Note: the PDK is modified. The flow below ran on ASAP7 with modified .lib files, in which the cells' delays, pin capacitances and power were randomly rescaled. The results are therefore not those of the original ASAP7. The other PDK files (.lef, .gds, wire RC) are unchanged.

===== src/rtl/pipe_pkg.sv =====
// ============================================================================
// Module   : pipe_pkg
// Brief    : Shared state encoding and occupancy helpers for the skid stage
// Revision : 1.0
// ============================================================================
`default_nettype none

package pipe_pkg;

   localparam int COUNT_W = 2;

   typedef enum logic [1:0] {
      ST_EMPTY = 2'd0,
      ST_ONE   = 2'd1,
      ST_FULL  = 2'd2
   } state_e;

   function automatic logic [COUNT_W-1:0] state_count(input state_e st);
      case (st)
         ST_ONE:  state_count = COUNT_W'(1);
         ST_FULL: state_count = COUNT_W'(2);
         default: state_count = COUNT_W'(0);
      endcase
   endfunction

endpackage

`default_nettype wire


===== src/rtl/pipe_data_reg.sv =====
// ============================================================================
// Module   : pipe_data_reg
// Brief    : Payload register with load enable and synchronous clear to bubble
// Revision : 1.0
// ============================================================================
`default_nettype none

module pipe_data_reg #(
   parameter int                DATA_W     = 32,
   parameter logic [DATA_W-1:0] BUBBLE_VAL = '0
) (
   input  logic              i_clk,
   input  logic              i_reset_n,
   input  logic              i_clr,
   input  logic              i_load,
   input  logic [DATA_W-1:0] i_d,
   output logic [DATA_W-1:0] o_q
);

   logic [DATA_W-1:0] data_d;
   logic [DATA_W-1:0] data_q;

   // Clear wins over load so a flush never lets a new payload slip in.
   always_comb begin
      data_d = data_q;
      if (i_clr) begin
         data_d = BUBBLE_VAL;
      end else if (i_load) begin
         data_d = i_d;
      end
   end

   always_ff @(posedge i_clk or negedge i_reset_n) begin
      if (!i_reset_n) begin
         data_q <= BUBBLE_VAL;
      end else begin
         data_q <= data_d;
      end
   end

   assign o_q = data_q;

endmodule

`default_nettype wire


===== src/rtl/pipe_skid_stage.sv =====
// ============================================================================
// Module   : pipe_skid_stage
// Brief    : Two-entry skid buffer stage with registered ready, stall and flush
// Revision : 1.0
// ============================================================================
`default_nettype none

module pipe_skid_stage
   import pipe_pkg::*;
#(
   parameter int                DATA_W     = 32,
   parameter logic [DATA_W-1:0] BUBBLE_VAL = '0
) (
   input  logic               i_clk,
   input  logic               i_reset_n,
   input  logic               i_flush,
   input  logic               i_stall,
   input  logic               i_up_valid,
   output logic               o_up_ready,
   input  logic [DATA_W-1:0]  i_up_data,
   output logic               o_dn_valid,
   input  logic               i_dn_ready,
   output logic [DATA_W-1:0]  o_dn_data,
   output logic [COUNT_W-1:0] o_count
);

   state_e               state_d, state_q;
   logic                 up_ready_d, up_ready_q;
   logic                 dn_valid_d, dn_valid_q;
   logic [COUNT_W-1:0]   count_d, count_q;

   logic                 up_xfer;
   logic                 dn_xfer;
   logic                 main_load, main_clr, main_sel_skid;
   logic                 skid_load, skid_clr;
   logic [DATA_W-1:0]    main_d;
   logic [DATA_W-1:0]    main_q;
   logic [DATA_W-1:0]    skid_q;

   assign up_xfer = i_up_valid & up_ready_q;
   assign dn_xfer = dn_valid_q & i_dn_ready & ~i_stall;

   always_comb begin
      state_d       = state_q;
      main_load     = 1'b0;
      main_clr      = 1'b0;
      main_sel_skid = 1'b0;
      skid_load     = 1'b0;
      skid_clr      = 1'b0;
      if (i_flush) begin
         state_d  = ST_EMPTY;
         main_clr = 1'b1;
         skid_clr = 1'b1;
      end else begin
         case (state_q)
            ST_EMPTY: begin
               if (up_xfer) begin
                  state_d   = ST_ONE;
                  main_load = 1'b1;
               end
            end
            ST_ONE: begin
               if (up_xfer && dn_xfer) begin
                  main_load = 1'b1;
               end else if (up_xfer) begin
                  state_d   = ST_FULL;
                  skid_load = 1'b1;
               end else if (dn_xfer) begin
                  // Clearing MAIN keeps the bubble value on the output while empty.
                  state_d  = ST_EMPTY;
                  main_clr = 1'b1;
               end
            end
            ST_FULL: begin
               if (dn_xfer) begin
                  state_d       = ST_ONE;
                  main_load     = 1'b1;
                  main_sel_skid = 1'b1;
                  skid_clr      = 1'b1;
               end
            end
            default: begin
               state_d  = ST_EMPTY;
               main_clr = 1'b1;
               skid_clr = 1'b1;
            end
         endcase
      end
   end

   assign main_d     = main_sel_skid ? skid_q : i_up_data;
   // Status outputs come straight from flops so ready has no input-to-output path.
   assign up_ready_d = (state_d != ST_FULL);
   assign dn_valid_d = (state_d != ST_EMPTY);
   assign count_d    = state_count(state_d);

   always_ff @(posedge i_clk or negedge i_reset_n) begin
      if (!i_reset_n) begin
         state_q    <= ST_EMPTY;
         up_ready_q <= 1'b1;
         dn_valid_q <= 1'b0;
         count_q    <= '0;
      end else begin
         state_q    <= state_d;
         up_ready_q <= up_ready_d;
         dn_valid_q <= dn_valid_d;
         count_q    <= count_d;
      end
   end

   pipe_data_reg #(
      .DATA_W     (DATA_W),
      .BUBBLE_VAL (BUBBLE_VAL)
   ) u_main (
      .i_clk     (i_clk),
      .i_reset_n (i_reset_n),
      .i_clr     (main_clr),
      .i_load    (main_load),
      .i_d       (main_d),
      .o_q       (main_q)
   );

   pipe_data_reg #(
      .DATA_W     (DATA_W),
      .BUBBLE_VAL (BUBBLE_VAL)
   ) u_skid (
      .i_clk     (i_clk),
      .i_reset_n (i_reset_n),
      .i_clr     (skid_clr),
      .i_load    (skid_load),
      .i_d       (i_up_data),
      .o_q       (skid_q)
   );

   assign o_up_ready = up_ready_q;
   assign o_dn_valid = dn_valid_q;
   assign o_dn_data  = main_q;
   assign o_count    = count_q;

endmodule

`default_nettype wire


===== config.mk =====
export PLATFORM = asap7
export DESIGN_NAME = pipe_skid_stage
export DESIGN_NICKNAME = d
export VERILOG_FILES = /design/src/rtl/pipe_pkg.sv /design/src/rtl/pipe_data_reg.sv /design/src/rtl/pipe_skid_stage.sv
export SDC_FILE = /design/constraint.sdc
export NUM_CORES = 1
export LEC_CHECK = 0
export ABC_AREA = 1
export BC_NLDM_LIB_FILES = /design/modified/asap7sc7p5t_AO_RVT_FF_nldm_211120.lib /design/modified/asap7sc7p5t_INVBUF_RVT_FF_nldm_220122.lib /design/modified/asap7sc7p5t_OA_RVT_FF_nldm_211120.lib /design/modified/asap7sc7p5t_SIMPLE_RVT_FF_nldm_211120.lib /design/modified/asap7sc7p5t_SEQ_RVT_FF_nldm_220123.lib
export BUFFER_PORTS_ARGS = -buffer_cell BUFx2_ASAP7_75t_R
export CORE_MARGIN = 2
export CORE_UTILIZATION = 53
export CORNER = BC
export DETAILED_ROUTE_END_ITERATION = 16
export PLACE_DENSITY = 0.76
export SYNTH_ARGS = -nofsm -noshare
export SYNTH_HDL_FRONTEND = slang
export SYNTH_SLANG_ARGS = --single-unit

===== constraint.sdc =====
# times in ps, capacitances in fF
create_clock -name i_clk -period 278 [get_ports i_clk]
set_input_delay 55.6 -clock i_clk [delete_from_list [all_inputs] [get_ports i_clk]]
set_output_delay 55.6 -clock i_clk [all_outputs]
set_load 1 [all_outputs]

===== asap7_excerpts/config.mk =====
# From asap7/config.mk (excerpt)
# A value set with ?= is a default, which the design's own settings replace.
export DONT_USE_CELLS          = *x1p*_ASAP7* *xp*_ASAP7*
export DONT_USE_CELLS          += SDF* ICG*
export PLACE_DENSITY ?= 0.60
export MIN_ROUTING_LAYER       ?= M2
export MIN_CLK_ROUTING_LAYER   ?= M4
export MAX_ROUTING_LAYER       ?= M7

===== asap7_excerpts/tech.lef =====
# From asap7/lef/asap7_tech_1x_201209.lef (excerpt)
LAYER M2
  TYPE ROUTING ;
  DIRECTION HORIZONTAL ;
  WIDTH 0.018 ;
  PITCH 0.045 0.036 ;
END M2
LAYER M3
  TYPE ROUTING ;
  DIRECTION VERTICAL ;
  PITCH 0.036 ;
  WIDTH 0.018 ;
END M3
LAYER M4
  TYPE ROUTING ;
  DIRECTION HORIZONTAL ;
  PITCH 0.048 ;
  WIDTH 0.024 ;
END M4
LAYER M5
  TYPE ROUTING ;
  DIRECTION VERTICAL ;
  PITCH 0.048 ;
  WIDTH 0.024 ;
END M5
LAYER M6
  TYPE ROUTING ;
  DIRECTION HORIZONTAL ;
  PITCH 0.064 ;
  WIDTH 0.032 ;
END M6
LAYER M7
  TYPE ROUTING ;
  DIRECTION VERTICAL ;
  PITCH 0.064 ;
  WIDTH 0.032 ;
  TYPE ROUTING ;
  DIRECTION VERTICAL ;
END M7
# From asap7/lef/asap7sc7p5t_28_R_1x_220121a.lef (excerpt)
SITE asap7sc7p5t
  CLASS CORE ;
  SIZE 0.054 BY 0.270 ;
END asap7sc7p5t

===== asap7_excerpts/setRC.tcl =====
# From asap7/setRC.tcl (excerpt)
# Resistance in kohm and capacitance in fF, per um of wire. Final timing uses extracted values instead.
set_layer_rc -layer M2 -resistance 4.62311E-02 -capacitance 1.84542E-01
set_layer_rc -layer M3 -resistance 3.63251E-02 -capacitance 1.53955E-01
set_layer_rc -layer M4 -resistance 2.03083E-02 -capacitance 1.89434E-01
set_layer_rc -layer M5 -resistance 1.93005E-02 -capacitance 1.71593E-01
set_layer_rc -layer M6 -resistance 1.18619E-02 -capacitance 1.76146E-01
set_layer_rc -layer M7 -resistance 1.25311E-02 -capacitance 1.47030E-01
set_wire_rc -signal -resistance 3.23151E-02 -capacitance 1.73323E-01
set_wire_rc -clock -resistance 5.13971E-02 -capacitance 1.44549E-01

===== asap7_excerpts/modified/cells.lib =====
/* modified .lib: these are not the original PDK's values */
/* Excerpt of the modified library that the flow read. It holds, for a selection of cell families,
   the type with the most total area after synthesis of the first run. Some cells of the worst setup
   path after layout of the first run are included. Delay tables are given for some arcs of that
   path, cut to the rows and columns near its slews and loads. Further tables are examples, with
   their first few index points only. All files have the units and conditions of the first. Other
   cells, attributes and tables are omitted. */
/* /design/modified/asap7sc7p5t_AO_RVT_FF_nldm_211120.lib (modified) */
library (asap7sc7p5t_AO_RVT_FF_nldm_211120) {
  delay_model : table_lookup;
  capacitive_load_unit (1,ff);
  leakage_power_unit : "1pW";
  time_unit : "1ps";
  voltage_unit : "1V";
  nom_voltage : 0.77;
  lu_table_template (delay_template_7x7_x1) {
    variable_1 : input_net_transition;
    variable_2 : total_output_net_capacitance;
  }
  power_lut_template (power_template_7x7_x1) {
    variable_1 : input_transition_time;
    variable_2 : total_output_net_capacitance;
  }
  cell (AOI21x1_ASAP7_75t_R) {
    area : 0.11664;
    leakage_power () {
      value : 122.805;
    }
    pin (Y) {
      direction : output;
      function : "(!A1 * !B) + (!A2 * !B)";
      timing () {
        related_pin : "A1";
        timing_sense : negative_unate;
        timing_type : combinational;
        cell_fall (delay_template_7x7_x1) {
          index_1 ("20, 40");
          index_2 ("0.72, 1.44");
          values ( \
            "12.7619, 15.5307", \
            "15.9564, 19.5979" \
          );
        }
      }
      internal_power () {
        related_pin : "B";
        when : "(!A1 * !A2)";
        rise_power (power_template_7x7_x1) {
          index_1 ("5, 10");
          index_2 ("0.36, 0.72, 1.44");
          values ( \
            "0.311808, 0.316399, 0.32117", \
            "0.306561, 0.309108, 0.3136" \
          );
        }
      }
    }
    pin (A1) {
      direction : input;
      capacitance : 1.31418;
    }
    pin (A2) {
      direction : input;
      capacitance : 1.15516;
    }
    pin (B) {
      direction : input;
      capacitance : 1.31612;
    }
  }
}
/* /design/modified/asap7sc7p5t_INVBUF_RVT_FF_nldm_220122.lib (modified) */
library (asap7sc7p5t_INVBUF_RVT_FF_nldm_211120) {
  lu_table_template (delay_template_7x7_x1) {
    variable_1 : input_net_transition;
    variable_2 : total_output_net_capacitance;
  }
  cell (BUFx2_ASAP7_75t_R) {
    area : 0.0729;
    leakage_power () {
      value : 108.723;
    }
    pin (Y) {
      direction : output;
      function : "A";
    }
    pin (A) {
      direction : input;
      capacitance : 0.69245;
    }
  }
  cell (BUFx6f_ASAP7_75t_R) {
    area : 0.1458;
    pin (Y) {
      direction : output;
      function : "A";
      timing () {
        related_pin : "A";
        timing_sense : positive_unate;
        timing_type : combinational;
        cell_fall (delay_template_7x7_x1) {
          index_1 ("10, 20, 40");
          index_2 ("5.76, 11.52, 23.04");
          values ( \
            "18.1308, 21.4715, 27.3425", \
            "21.8825, 25.162, 31.0297", \
            "27.3339, 30.7655, 36.7598" \
          );
        }
      }
    }
    pin (A) {
      direction : input;
      capacitance : 1.59979;
    }
  }
  cell (INVx1_ASAP7_75t_R) {
    area : 0.04374;
    leakage_power () {
      value : 46.9673;
    }
    pin (Y) {
      direction : output;
      function : "!A";
      timing () {
        related_pin : "A";
        timing_sense : negative_unate;
        timing_type : combinational;
        cell_rise (delay_template_7x7_x1) {
          index_1 ("5, 10, 20");
          index_2 ("0.72, 1.44");
          values ( \
            "7.92801, 10.9425", \
            "10.1841, 13.5095", \
            "13.377, 17.7941" \
          );
        }
      }
    }
    pin (A) {
      direction : input;
      capacitance : 0.663205;
    }
  }
}
/* /design/modified/asap7sc7p5t_OA_RVT_FF_nldm_211120.lib (modified) */
library (asap7sc7p5t_OA_RVT_FF_nldm_211120) {
  lu_table_template (delay_template_7x7_x1) {
    variable_1 : input_net_transition;
    variable_2 : total_output_net_capacitance;
  }
  cell (OAI21x1_ASAP7_75t_R) {
    area : 0.11664;
    leakage_power () {
      value : 126.373;
    }
    pin (Y) {
      direction : output;
      function : "(!A1 * !A2) + (!B)";
      timing () {
        related_pin : "A1";
        timing_sense : negative_unate;
        timing_type : combinational;
        cell_rise (delay_template_7x7_x1) {
          index_1 ("5, 10, 20");
          index_2 ("0.72, 1.44");
          values ( \
            "12.656, 15.8365", \
            "15.155, 18.2856", \
            "19.3256, 23.1977" \
          );
        }
      }
    }
    pin (A1) {
      direction : input;
      capacitance : 1.1029;
    }
    pin (A2) {
      direction : input;
      capacitance : 0.960239;
    }
    pin (B) {
      direction : input;
      capacitance : 1.22721;
    }
  }
}
/* /design/modified/asap7sc7p5t_SIMPLE_RVT_FF_nldm_211120.lib (modified) */
library (asap7sc7p5t_SIMPLE_RVT_FF_nldm_250407) {
  lu_table_template (delay_template_7x7) {
    variable_1 : input_net_transition;
    variable_2 : total_output_net_capacitance;
  }
  power_lut_template (power_template_7x7) {
    variable_1 : input_transition_time;
    variable_2 : total_output_net_capacitance;
  }
  cell (AND2x2_ASAP7_75t_R) {
    area : 0.08748;
    cell_leakage_power : 190.09;
    leakage_power () {
      value : 190.09;
    }
    pin (Y) {
      direction : output;
      function : "(A * B)";
    }
    pin (A) {
      direction : input;
      capacitance : 0.62208;
    }
    pin (B) {
      direction : input;
      capacitance : 0.634712;
    }
  }
  cell (AND2x4_ASAP7_75t_R) {
    area : 0.1458;
    pin (Y) {
      direction : output;
      function : "(A * B)";
      timing () {
        related_pin : "A";
        timing_sense : positive_unate;
        timing_type : combinational;
        cell_fall (delay_template_7x7) {
          index_1 ("20, 40");
          index_2 ("2.88, 5.76, 11.52, 23.04");
          values ( \
            "26.0195, 29.0297, 34.1906, 43.6096", \
            "32.9199, 36.068, 41.3362, 50.8405" \
          );
        }
      }
    }
    pin (A) {
      direction : input;
      capacitance : 1.24112;
    }
    pin (B) {
      direction : input;
      capacitance : 1.19603;
    }
  }
  cell (NAND2x1_ASAP7_75t_R) {
    area : 0.08748;
    cell_leakage_power : 168.683;
    leakage_power () {
      value : 168.683;
    }
    pin (Y) {
      direction : output;
      function : "(!A) + (!B)";
      timing () {
        related_pin : "B";
        timing_sense : negative_unate;
        timing_type : combinational;
        cell_rise (delay_template_7x7) {
          index_1 ("20, 40, 80");
          index_2 ("1.44, 2.88");
          values ( \
            "20.9292, 28.1416", \
            "27.6937, 37.1622", \
            "37.6028, 50.0152" \
          );
        }
      }
    }
    pin (A) {
      direction : input;
      capacitance : 1.31636;
    }
    pin (B) {
      direction : input;
      capacitance : 1.31827;
    }
  }
  cell (NOR2x2_ASAP7_75t_R) {
    area : 0.1458;
    pin (Y) {
      direction : output;
      function : "(!A * !B)";
      timing () {
        related_pin : "A";
        timing_sense : negative_unate;
        timing_type : combinational;
        cell_fall (delay_template_7x7) {
          index_1 ("20, 40, 80");
          index_2 ("2.88, 5.76");
          values ( \
            "16.1448, 20.941", \
            "20.8425, 27.0657", \
            "27.0961, 35.2851" \
          );
        }
      }
    }
    pin (A) {
      direction : input;
      capacitance : 2.34022;
    }
    pin (B) {
      direction : input;
      capacitance : 2.4715;
    }
  }
  cell (NOR3x1_ASAP7_75t_R) {
    area : 0.16038;
    cell_leakage_power : 96.9734;
    leakage_power () {
      value : 96.9734;
    }
    pin (Y) {
      direction : output;
      function : "(!A * !B * !C)";
      internal_power () {
        related_pin : "C";
        rise_power (power_template_7x7) {
          index_1 ("5, 10, 20");
          index_2 ("0.72, 1.44, 2.88");
          values ( \
            "0.775731, 0.778207, 0.779373", \
            "0.769838, 0.772833, 0.775944", \
            "0.765324, 0.76752, 0.769966" \
          );
        }
      }
    }
    pin (A) {
      direction : input;
      capacitance : 1.59311;
    }
    pin (B) {
      direction : input;
      capacitance : 1.5501;
    }
    pin (C) {
      direction : input;
      capacitance : 1.50649;
    }
  }
  cell (TIEHIx1_ASAP7_75t_R) {
    area : 0.04374;
    cell_leakage_power : 1.31457;
    leakage_power () {
      value : 1.31457;
    }
    pin (H) {
      direction : output;
      function : "1";
    }
  }
}
/* /design/modified/asap7sc7p5t_SEQ_RVT_FF_nldm_220123.lib (modified) */
library (asap7sc7p5t_SEQ_RVT_FF_nldm_220123) {
  lu_table_template (delay_template_7x7) {
    variable_1 : input_net_transition;
    variable_2 : total_output_net_capacitance;
  }
  power_lut_template (passive_power_template_7x1) {
    variable_1 : input_transition_time;
  }
  cell (DFFASRHQNx1_ASAP7_75t_R) {
    area : 0.37908;
    leakage_power () {
      value : 268.846;
    }
    pin (QN) {
      direction : output;
      function : "IQN";
      timing () {
        related_pin : "CLK";
        timing_sense : non_unate;
        timing_type : rising_edge;
        cell_rise (delay_template_7x7) {
          index_1 ("5, 10, 20");
          index_2 ("2.88, 5.76, 11.52");
          values ( \
            "53.2512, 64.3809, 83.3134", \
            "55.0084, 66.1358, 85.1108", \
            "58.1223, 69.2531, 88.221" \
          );
        }
      }
    }
    pin (CLK) {
      direction : input;
      capacitance : 0.427679;
      internal_power () {
        when : "(!D * !RESETN * !SETN * !QN)";
        rise_power (passive_power_template_7x1) {
          index_1 ("5, 10, 20");
          values ( \
            "0.257565, 0.253838, 0.250228" \
          );
        }
      }
    }
    pin (D) {
      direction : input;
      capacitance : 0.529915;
    }
    pin (RESETN) {
      direction : input;
      capacitance : 0.682473;
    }
    pin (SETN) {
      direction : input;
      capacitance : 0.989791;
    }
    ff (IQN,IQNN) {
      clear : "!SETN";
      clocked_on : "CLK";
      next_state : "!D";
      preset : "!RESETN";
    }
  }
}

# results with the modified .lib
### Cells and area after synthesis of the first run, for the excerpt's cell types

Cells by type
* DFFASRHQNx1: number 68, area 25.777 um2
* NOR3x1: number 64, area 10.264 um2
* AOI21x1: number 83, area 9.681 um2
* INVx1: number 118, area 5.161 um2
* NAND2x1: number 39, area 3.412 um2
* BUFx2: number 20, area 1.458 um2
* BUFx6f: number 4, area 0.583 um2
* NOR2x2: number 4, area 0.583 um2
* OAI21x1: number 4, area 0.467 um2
* AND2x2: number 3, area 0.262 um2
* AND2x4: number 1, area 0.146 um2
* TIEHIx1: number 1, area 0.044 um2
* other types (6): number 93, area 8.806 um2
* all cells: number 502, area 66.645 um2

### Cell delays on the worst setup path of the routed design of the first run

With extracted wires. A load is pins plus wire; the timer also models wire resistance, so a delay can differ from the table's value at that load.

* path type: reg-to-reg
* launch clock arrival: 56.6 ps

Arc by arc
* DFFASRHQNx1: arc CLK to QN, edges rise to rise, input wire delay 0.0 ps, input slew 16.9 ps, output load 4.85 fF, cell delay 64.6 ps
* INVx3: arc A to Y, edges rise to fall, input wire delay 0.4 ps, input slew 46.3 ps, output load 6.53 fF, cell delay 25.2 ps
* NAND2x2: arc A to Y, edges fall to rise, input wire delay 0.5 ps, input slew 33.1 ps, output load 3.47 fF, cell delay 30.6 ps
* NOR2x2: arc A to Y, edges rise to fall, input wire delay 0.3 ps, input slew 34.1 ps, output load 3.33 fF, cell delay 20.2 ps
* AND2x4: arc A to Y, edges fall to fall, input wire delay 0.5 ps, input slew 24.1 ps, output load 6.68 fF, cell delay 31.1 ps
* BUFx6f: arc A to Y, edges fall to fall, input wire delay 0.3 ps, input slew 18.5 ps, output load 22.50 fF, cell delay 26.5 ps
* NAND2x1: arc B to Y, edges fall to rise, input wire delay 7.3 ps, input slew 37.9 ps, output load 1.58 fF, cell delay 27.8 ps
* AOI21x1: arc A1 to Y, edges rise to fall, input wire delay 0.2 ps, input slew 31.8 ps, output load 0.83 fF, cell delay 15.1 ps
* INVx1: arc A to Y, edges fall to rise, input wire delay 0.1 ps, input slew 17.8 ps, output load 0.85 fF, cell delay 13.4 ps

* arrival: 320.8 ps
* data required time: 320.9 ps
* path slack: 0.1 ps

# results with the modified .lib
==> flow_summary.ini, run 1 <==
[min_path]
min_path_type = in2async

[worst_setup_path]
path_buf_inv = 3
crit_slowest_cell = DFFASRHQNx1
end_kind = register
cp.arrival_ps = 321
path_cells = INVx3 -> NAND2x2 -> NOR2x2 -> AND2x4 -> BUFx6f -> NAND2x1 -> AOI21x1 -> INVx1
required_ps = 321
criticalPathCategory = reg2reg
crit_family = simple AND/OR/NAND/NOR gates
cp-startpoint = o_count[1]
crit_fanout = 14
max_stage_delay_ps = 65
cp-start-kind = register
reg2reg_from = o_count[1]

[clock_tree]
clock-sinks = 68
cts_tree = done
cts_root_buf = BUFx4
ctsHoldBuffers = 0
cts_buffers = 9
path_clk_slew_ps = 17
cts.path.max_buffers = 2
h-tree-depth = 3
clock_latency_ps = 57

[floorplanning]
die_area_sq_um = 231
core_sq_um = 120
rows = 40
start_util = 0.555
die_y_um = 15.2
io_pins = 74
die_w_um = 15.2

[power]
pwr_density_cell_nw_per_um2 = 11900
p_leak_nw = 65.7
vdd_drop_max_uv = 4800

[sta]
setup_violations = 0
hold_viol = 0
fin_crit_ps = 278
worst_clock_skew_ps = 3.20
fin_tns_setup_ps = 0
fmax_mhz = 3600
report.final.slew_viol_count = 0
rsz0062_at_grt = yes
worstMarginPinSlew_ps = 110
max_slew_margin = 0.656
fin_crit_sh = 1.00

[run]
max-cap-violations = 0

[global_routing]
grt_max_degree = 41
grt_usage = 0.0690
grt_pass1_vias = 4295
grt-ovfl-total = 0
grt_pass1_wl_um = 2090

[synthesis]
ys_seq_area_frac = 0.387
synth_warnings = 1
synthTopCellsByArea = DFFASRHQNx1, NOR3x1, AOI21x1, NOR2x1, INVx1
synth_cell_type_count = 18
synth_top_area_cell = DFFASRHQNx1
ys_seq_elements = 68
synth_area_sq_um = 66.6
avgSynthCellArea_sq_um = 0.133
syn_inst = 502
netlist.area_leader.share = 0.387

[placed_design]
gp_congestion = 0.548
placement.io_buffers = 73
dpl.hpwl_um = 949
post-place-cells = 716

[detailed_routing]
dr.pass1.iters = 2
wl_um = 1290
vias = 4403
drtIter0Drc = 98
drc = 0
drtAntennaViolNets = 0
viasPerCell = 5.93
avgRoutedWirePerCell_um = 1.74

[finish]
num_antenna_cells = 0
drive_gt1_frac = 0.249
layoutNonFillerInstCount = 743
area_growth_pct = 23.1
fillers = 624
fin_nets = 696

[run_status]
outcome = finished clean
through the flow:
stage,worst slack [ps],instance area (sq um),hold slack [ps],power (W),util
2_1_floorplan,-4.06,69.9,25.9,0.000651,-
5_1_grt,-7.49,82.0,13.3,0.00102,0.683
3_3_place_gp,-0.729,77.7,69.5,0.000756,0.647
6_report,0.119,82.0,12.0,0.000979,0.683
4_1_cts,0.867,79.3,13.4,0.000967,0.660
3_5_place_dp,-4.69,77.7,70.7,0.000764,0.647
state kept, by name, indices dropped and copies added, names as in the netlist:
signal      cells
o_up_ready      1
o_count         2
u_skid.o_q     32
u_main.o_q     32
o_dn_valid      1
timing repair:
action / CTS / global route
pin swaps: 0 / 2
setup buffers: 2 / 6
endpoints found under the setup margin: 23 / 32
gates cloned: 0 / 3
gates resized for setup: 0 / 33
cell families after synthesis:
| family | synth area share |
|---|---|
| buffers and inverters | 0.120 |
| DFF | 0.387 |
| AOI/OAI and AO/OA | 0.152 |
| and+or+nand+nor | 0.341 |
| other | 0.000656 |
placed cells by master, fill, tap and decap left out, drive strengths merged:
cell       instances
NOR3              64
AOI21             83
NOR2              73
INV              127
AND2               4
TIEHI             68
DFFASRHQN         68
AND3               1
OAI21              4
NAND2             52
BUF              119
worst paths after layout:
| path | endpoint | slack, ps | depth (start not counted) |
|---|---|---|---|
| worst max-delay path | u_main.o_q[19] | 0.1 | 8 |
| worst min-delay path | o_count[0] | 12 | 1 |
| worst max register to register | u_main.o_q[19] | 0.1 | 8 |
| worst min register to register | u_main.o_q[21] | 69 | 3 |
| max in group asynchronous | u_skid.o_q[14] | 187 | 2 |
| min in group i_clk | o_count[0] | 27 | 3 |
synth_stat cells, drive strengths merged:
master and instances:
BUF 29, OAI21 4, AOI21 83, NOR2 73
NOR3 64, DFFASRHQN 68, NAND2 52, INV 123
AND2 4, AND3 1, TIEHI 1
metal layers:
layer  global-route usage  up-vias  wire length (um)
M1                      -     1752                 -
M5                 0.0275        0                65
M2                  0.155     2368               476
M6                      0        0                 0
M3                  0.133      227               617
M7                      0        -                 0
M4                 0.0222       56               132
layout make-up:
cell class	count	area [sq um]	area share
multi-input cells	281	34.0	0.414
flip-flops and latches	68	25.8	0.314
repair buffers	107	10.0	0.122
inverters	123	5.51	0.0672
tie cells	68	2.97	0.0363
well taps	80	2.33	0.0284
clock buffers	12	1.27	0.0155
clock inverters	4	0.190	0.00231
power by group:
part / total (W) / internal, W / switching [W] / leakage [nW]
clock: 0.000202 / 0.0000864 / 0.000115 / 1.34
sequential: 0.000316 / 0.000254 / 0.0000618 / 9.91
combinational: 0.000461 / 0.000143 / 0.000319 / 54.4
No activity file was read; power rests on OpenSTA's default activity.
==> inputs of run 2 (changes only) <==
--- a/config.mk
+++ b/config.mk
@@ -11,6 +11,7 @@
 export CORE_MARGIN = 2
 export CORE_UTILIZATION = 53
 export CORNER = BC
+export CTS_CLUSTER_SIZE = 10
 export DETAILED_ROUTE_END_ITERATION = 16
 export PLACE_DENSITY = 0.76
 export SYNTH_ARGS = -nofsm -noshare
==> constraint.sdc (replaced) <==
# times in ps, capacitances in fF
create_clock -name i_clk -period 278 [get_ports i_clk]
set_input_delay 13.9 -clock i_clk [delete_from_list [all_inputs] [get_ports i_clk]]
set_output_delay 13.9 -clock i_clk [all_outputs]
set_load 1 [all_outputs]
# results with the modified .lib
==> flow_summary.ini, run 2 (synthesis results as in run 1) <==
[power]
p_leak_nw = 64.9
pwr_density_cell_nw_per_um2 = 12000
vdd_drop_max_uv = 6760

[finish]
layoutNonFillerInstCount = 781
area_growth_pct = 25.7
final_area_sq_um = 83.8
final_common_cell = BUFx2
fillers = 625
register_area_sq_um = 25.8
drive_gt1_frac = 0.280
fin_nets = 735
num_antenna_cells = 0
multi_input_area_sq_um = 33.5
layout_common_cells = BUFx2, INVx1, AOI21x1, NOR2x1

[sta]
worst_clock_skew_ps = 3.02
report.final.slew_viol_count = 0
max_slew_margin = 0.572
fin_tns_setup_ps = 0
fmax_mhz = 3600
setup_violations = 0
hold_viol = 0
worstMarginPinSlew_ps = 137
whs_ps = 1.09
fin_crit_sh = 1.00
fin_crit_ps = 278
rsz0062_at_grt = yes

[global_routing]
grt_pass1_vias = 4417
grt_usage = 0.0704
grt-ovfl-total = 0
grt_pass1_wl_um = 2150
grt_max_degree = 36

[clock_tree]
clock_latency_ps = 57
clock-sinks = 68
cts_buffers = 9
cts_tree = done
cts.path.max_buffers = 2
cts_root_buf = BUFx4
h-tree-depth = 3
path_clk_slew_ps = 18

[detailed_routing]
wl_um = 1310
avgRoutedWirePerCell_um = 1.68
dr.pass1.iters = 4
m2Wirelength_um = 485
wl_m3_um = 658
drtIter0Drc = 75
wl_m4_um = 123
vias = 4661
drtAntennaViolNets = 0
viasPerCell = 5.97
drc = 0

[placed_design]
dpl.hpwl_um = 938
post-place-cells = 713
placed_area_sq_um = 77.4
gp_congestion = 0.539
placement.io_buffers = 73

[worst_setup_path]
crit_fanout = 20
required_ps = 320
end_kind = register
cp.arrival_ps = 320
criticalPathCategory = reg2reg
cp-start-kind = register

[run]
max-cap-violations = 0

[floorplanning]
io_pins = 74
die_y_um = 15.2
rows = 40
die_w_um = 15.2
start_util = 0.555
core_sq_um = 120
die_area_sq_um = 231

[run_status]
outcome = finished clean

[min_path]
min_path_type = in2reg
-- run 2: changes by cell type in the layout (fill, tap and decap cells not counted), moves of 3 or more --
cell,before,now
BUFx6f,14,11
NAND2x2,31,23
BUFx2,73,122
BUFx3,13,10
BUFx10,4,1
NAND2x1,21,29
-- run 2: cell type report --
class,instances,area share
inverter,123,0.0656
clock buffer,13,0.0179
sequential,68,0.308
tie,68,0.0355
clock inverter,2,0.00104
multi-input combinational,281,0.400
timing repair buffer,146,0.145
tap,80,0.0278
-- run 2: timing repair --
action	4_1_cts	5_1_grt
hold buffers	48	1
endpoints found under the hold margin	76	1
endpoints found under the setup margin	36	32
gates resized for setup	0	17
pin swaps	0	3
gates cloned	0	0
setup buffers	1	3
-- run 2: final timing paths --
kind / endpoint / from / cells past startpoint / slack, ps
max in group asynchronous: u_skid.o_q[10] / i_reset_n / 5 / 207
min in group asynchronous: o_up_ready / i_reset_n / 5 / 5
worst min register to register: u_main.o_q[15] / u_skid.o_q[15] / 3 / 70
worst min-delay path: u_skid.o_q[12] / i_up_data[12] / 4 / 1
worst max-delay path: u_main.o_q[5] / o_count[1] / 10 / 0.07
worst max register to register: u_main.o_q[5] / o_count[1] / 10 / 0.07
-- run 2: stage by stage --
stage	setup WS (ps)	power (W)	util
after floorplan	-4.06	0.000651	-
after global placement	4.89	0.000759	0.644
final	0.0682	0.00101	0.697
after detailed placement	-1.96	0.000765	0.644
after global routing	-6.04	0.00105	0.697
after CTS	2.43	0.00100	0.688
-- run 2: power breakdown --
part | switching, W | total, W | internal, W
clock network | 0.000118 | 0.000221 | 0.000103
logic | 0.000321 | 0.000470 | 0.000149
registers | 0.0000594 | 0.000313 | 0.000254
-- run 2: per-layer routing --
layer / vias to the layer above / GRT usage / share of wire
M7: - / 0 / 0
M5: 0 / 0.0212 / 0.032
M2: 2541 / 0.159 / 0.37
M6: 0 / 0 / 0
M3: 248 / 0.143 / 0.50
M1: 1829 / - / -
M4: 43 / 0.0207 / 0.094
-- run 2: worst max-delay path, stage by stage, from the launching register on --
cell,delay [ps]
DFFASRHQNx1,64
BUFx3,24
NOR2x1,8
INVx1,14
OAI21x1,23
NOR2x2,23
NAND2x2,20
BUFx10,33
NOR2x1,18
AOI21x1,11
INVx1,11
==> inputs of run 3 (changes only) <==
--- a/config.mk
+++ b/config.mk
@@ -9,11 +9,13 @@
 export BC_NLDM_LIB_FILES = /design/modified/asap7sc7p5t_AO_RVT_FF_nldm_211120.lib /design/modified/asap7sc7p5t_INVBUF_RVT_FF_nldm_220122.lib /design/modified/asap7sc7p5t_OA_RVT_FF_nldm_211120.lib /design/modified/asap7sc7p5t_SIMPLE_RVT_FF_nldm_211120.lib /design/modified/asap7sc7p5t_SEQ_RVT_FF_nldm_220123.lib
 export BUFFER_PORTS_ARGS = -buffer_cell BUFx2_ASAP7_75t_R
 export CORE_MARGIN = 2
-export CORE_UTILIZATION = 53
+export CORE_UTILIZATION = 54
 export CORNER = BC
 export CTS_CLUSTER_SIZE = 10
 export DETAILED_ROUTE_END_ITERATION = 16
-export PLACE_DENSITY = 0.76
+export PLACE_DENSITY = 0.77
 export SYNTH_ARGS = -nofsm -noshare
 export SYNTH_HDL_FRONTEND = slang
+export SYNTH_HIERARCHICAL = 1
+export SYNTH_MINIMUM_KEEP_SIZE = 0
 export SYNTH_SLANG_ARGS = --single-unit
# results with the modified .lib
==> flow_summary.ini, run 3 <==
[floorplanning]
die_area_sq_um = 250
die_w_um = 15.8
start_util = 0.553
io_pins = 74
rows = 43
die_y_um = 15.8
core_sq_um = 136

[min_path]
min_path_type = in2reg

[synthesis]
synth_comb_area_leader = simple AND/OR/NAND/NOR gates
ys_seq_area_frac = 0.343
synth-main-ff-cell = DFFASRHQNx1
syn_inst = 624
ys_seq_elements = 68
synth_adder_area_share = 0
synth_common_cells = INVx1, NOR2x1, DFFASRHQNx1
synth_warnings = 34
synth_compound_area_frac = 0.107
yosys.area_share.simple = 0.368
synth-xor-area-share = 0
yosysMostFrequentCell = INVx1
synth_cell_type_count = 21
netlist.area_leader.share = 0.343
synth_top_area_cell = DFFASRHQNx1
avgSynthCellArea_sq_um = 0.120
async_flop_share = 1.00
synthTopCellsByArea = DFFASRHQNx1, NOR2x1, AOI21x1, INVx1, NOR3x1
synth_area_sq_um = 75.2

[detailed_routing]
avgRoutedWirePerCell_um = 1.54
routed.top_layer = M5
wl_m4_um = 115
viasPerCell = 5.63
vias = 5126
m2Wirelength_um = 548
wl_m3_um = 666
drc = 0
wl_um = 1410
drtAntennaViolNets = 0
dr.pass1.iters = 4
drtIter0Drc = 112

[sta]
fmax_mhz = 3700
hold_viol = 0
finalWorstSetupSlack_ps = 7.98
report.final.slew_viol_count = 0
worstMarginPinSlew_ps = 91.0
fin_crit_ps = 270
fin_crit_sh = 0.971
worst_clock_skew_ps = 3.74
max_slew_margin = 0.716
setup_violations = 0
rsz0062_at_grt = yes

[worst_setup_path]
criticalPathCategory = reg2reg
crit_fanout = 23
end_kind = register
cp.arrival_ps = 323
critPathMostFrequentCell = NOR2x1
required_ps = 331
cp-start-kind = register
max_stage_delay_ps = 59
crit_slowest_cell = DFFASRHQNx1
path_cells = BUFx3 -> NOR2x2 -> AND2x4 -> BUFx12f -> AND3x1 -> NOR2x1 -> NAND2x1 -> NOR2x1 -> NOR2x1 -> INVx2

[finish]
fin_nets = 858
layout_common_cells = INVx1, NOR2x1, BUFx2, DFFASRHQNx1, TIEHIx1
final_util = 0.666
final_common_cell = INVx1
fillers = 689
drive_gt1_frac = 0.279
final_area_sq_um = 90.6
num_antenna_cells = 0
area_growth_pct = 20.5

[global_routing]
grt_pass1_wl_um = 2330
grt_pass1_vias = 4864
grt_max_degree = 44
grt_usage = 0.0711
grt-ovfl-total = 0

[clock_tree]
cts_buffers = 9
clock-sinks = 68
h-tree-depth = 3
cts.path.max_buffers = 2
clock_latency_ps = 59
cts_root_buf = BUFx4
cts_tree = done
path_clk_slew_ps = 19

[placed_design]
placed_area_sq_um = 84.6
dp_slack_ps = 3.04
placement.io_buffers = 73
dpl.hpwl_um = 1050
gp_congestion = 0.559

[power]
pwr_density_cell_nw_per_um2 = 7460
p_leak_nw = 76.7
vdd_drop_max_uv = 2820
p_total_w = 0.000676

[run_status]
outcome = finished clean

[run]
max-cap-violations = 0
-- run 3: cell count changes after synthesis, sizes merged, moves of 4 or more --
cell   previous run  this run
AOI21            83        67
INV             123       172
BUF              29        38
AND3              1        34
NOR2             73       137
OAI21             4         0
NOR3             64        34
NAND2            52        66
-- run 3: critical path, delay by kind of cell, from the launching register on --
kind,cells,cell delay (ps)
buf+inv,3,57
simple gates,7,143
flops,1,59
-- run 3: kinds of logic after synthesis --
logic type	Yosys count
AOI/OAI and AO/OA	70
buffers and inverters	210
DFF	68
other	3
and+or+nand+nor	273
-- run 3: report_power, final --
part	internal (W)	switching (W)	leakage (nW)
combinational	0.0000745	0.000164	65.2
sequential	0.000189	0.0000174	9.78
clock	0.000108	0.000123	1.71
total	0.000371	0.000305	76.7
-- run 3: per-stage QoR --
stage | std cells | TNS (ps) | hold slack, ps
final | 911 | 0 | 2.12
after detailed placement | 840 | 0 | 31.5
after CTS | 908 | 0 | 0.238
after floorplan | 689 | 0 | -15.8
after global routing | 911 | -1.97 | 1.22
after global placement | 840 | 0 | 31.4
-- run 3: final cells by class --
cell class,instances,area [sq um],share of cell area
multi-input combinational,343,36.0,0.397
clock buffer,12,1.50,0.0166
inverter,172,8.08,0.0892
sequential,68,25.8,0.285
clock inverter,4,0.219,0.00241
tie,68,2.97,0.0328
tap,86,2.51,0.0277
timing repair buffer,158,13.6,0.150
-- run 3: routing by layer --
layer | vias up | track usage
M7 | - | 0
M1 | 2124 | -
M6 | 0 | 0
M4 | 59 | 0.0203
M5 | 0 | 0.0285
M2 | 2710 | 0.161
M3 | 233 | 0.138
-- run 3: path summary, 6_finish.rpt --
path                       slack [ps]  cells past startpoint             end            from
min in group asynchronous          13                      5      o_up_ready       i_reset_n
max in group asynchronous         222                      5      o_dn_valid       i_reset_n
max reg2reg                         8                     10   u_main/o_q[3]      o_count[1]
max                                 8                     10   u_main/o_q[3]      o_count[1]
min                                 2                      4  u_skid/o_q[18]   i_up_data[18]
min reg2reg                        67                      3  u_skid/o_q[11]  u_skid/o_q[11]
-- run 3: what timing repair did --
item,CTS,global route
hold buffers,52,0
endpoints found under the setup margin,1,40
endpoints found under the hold margin,57,0
setup buffers,0,3
pin swaps,1,13
gates resized for setup,0,4
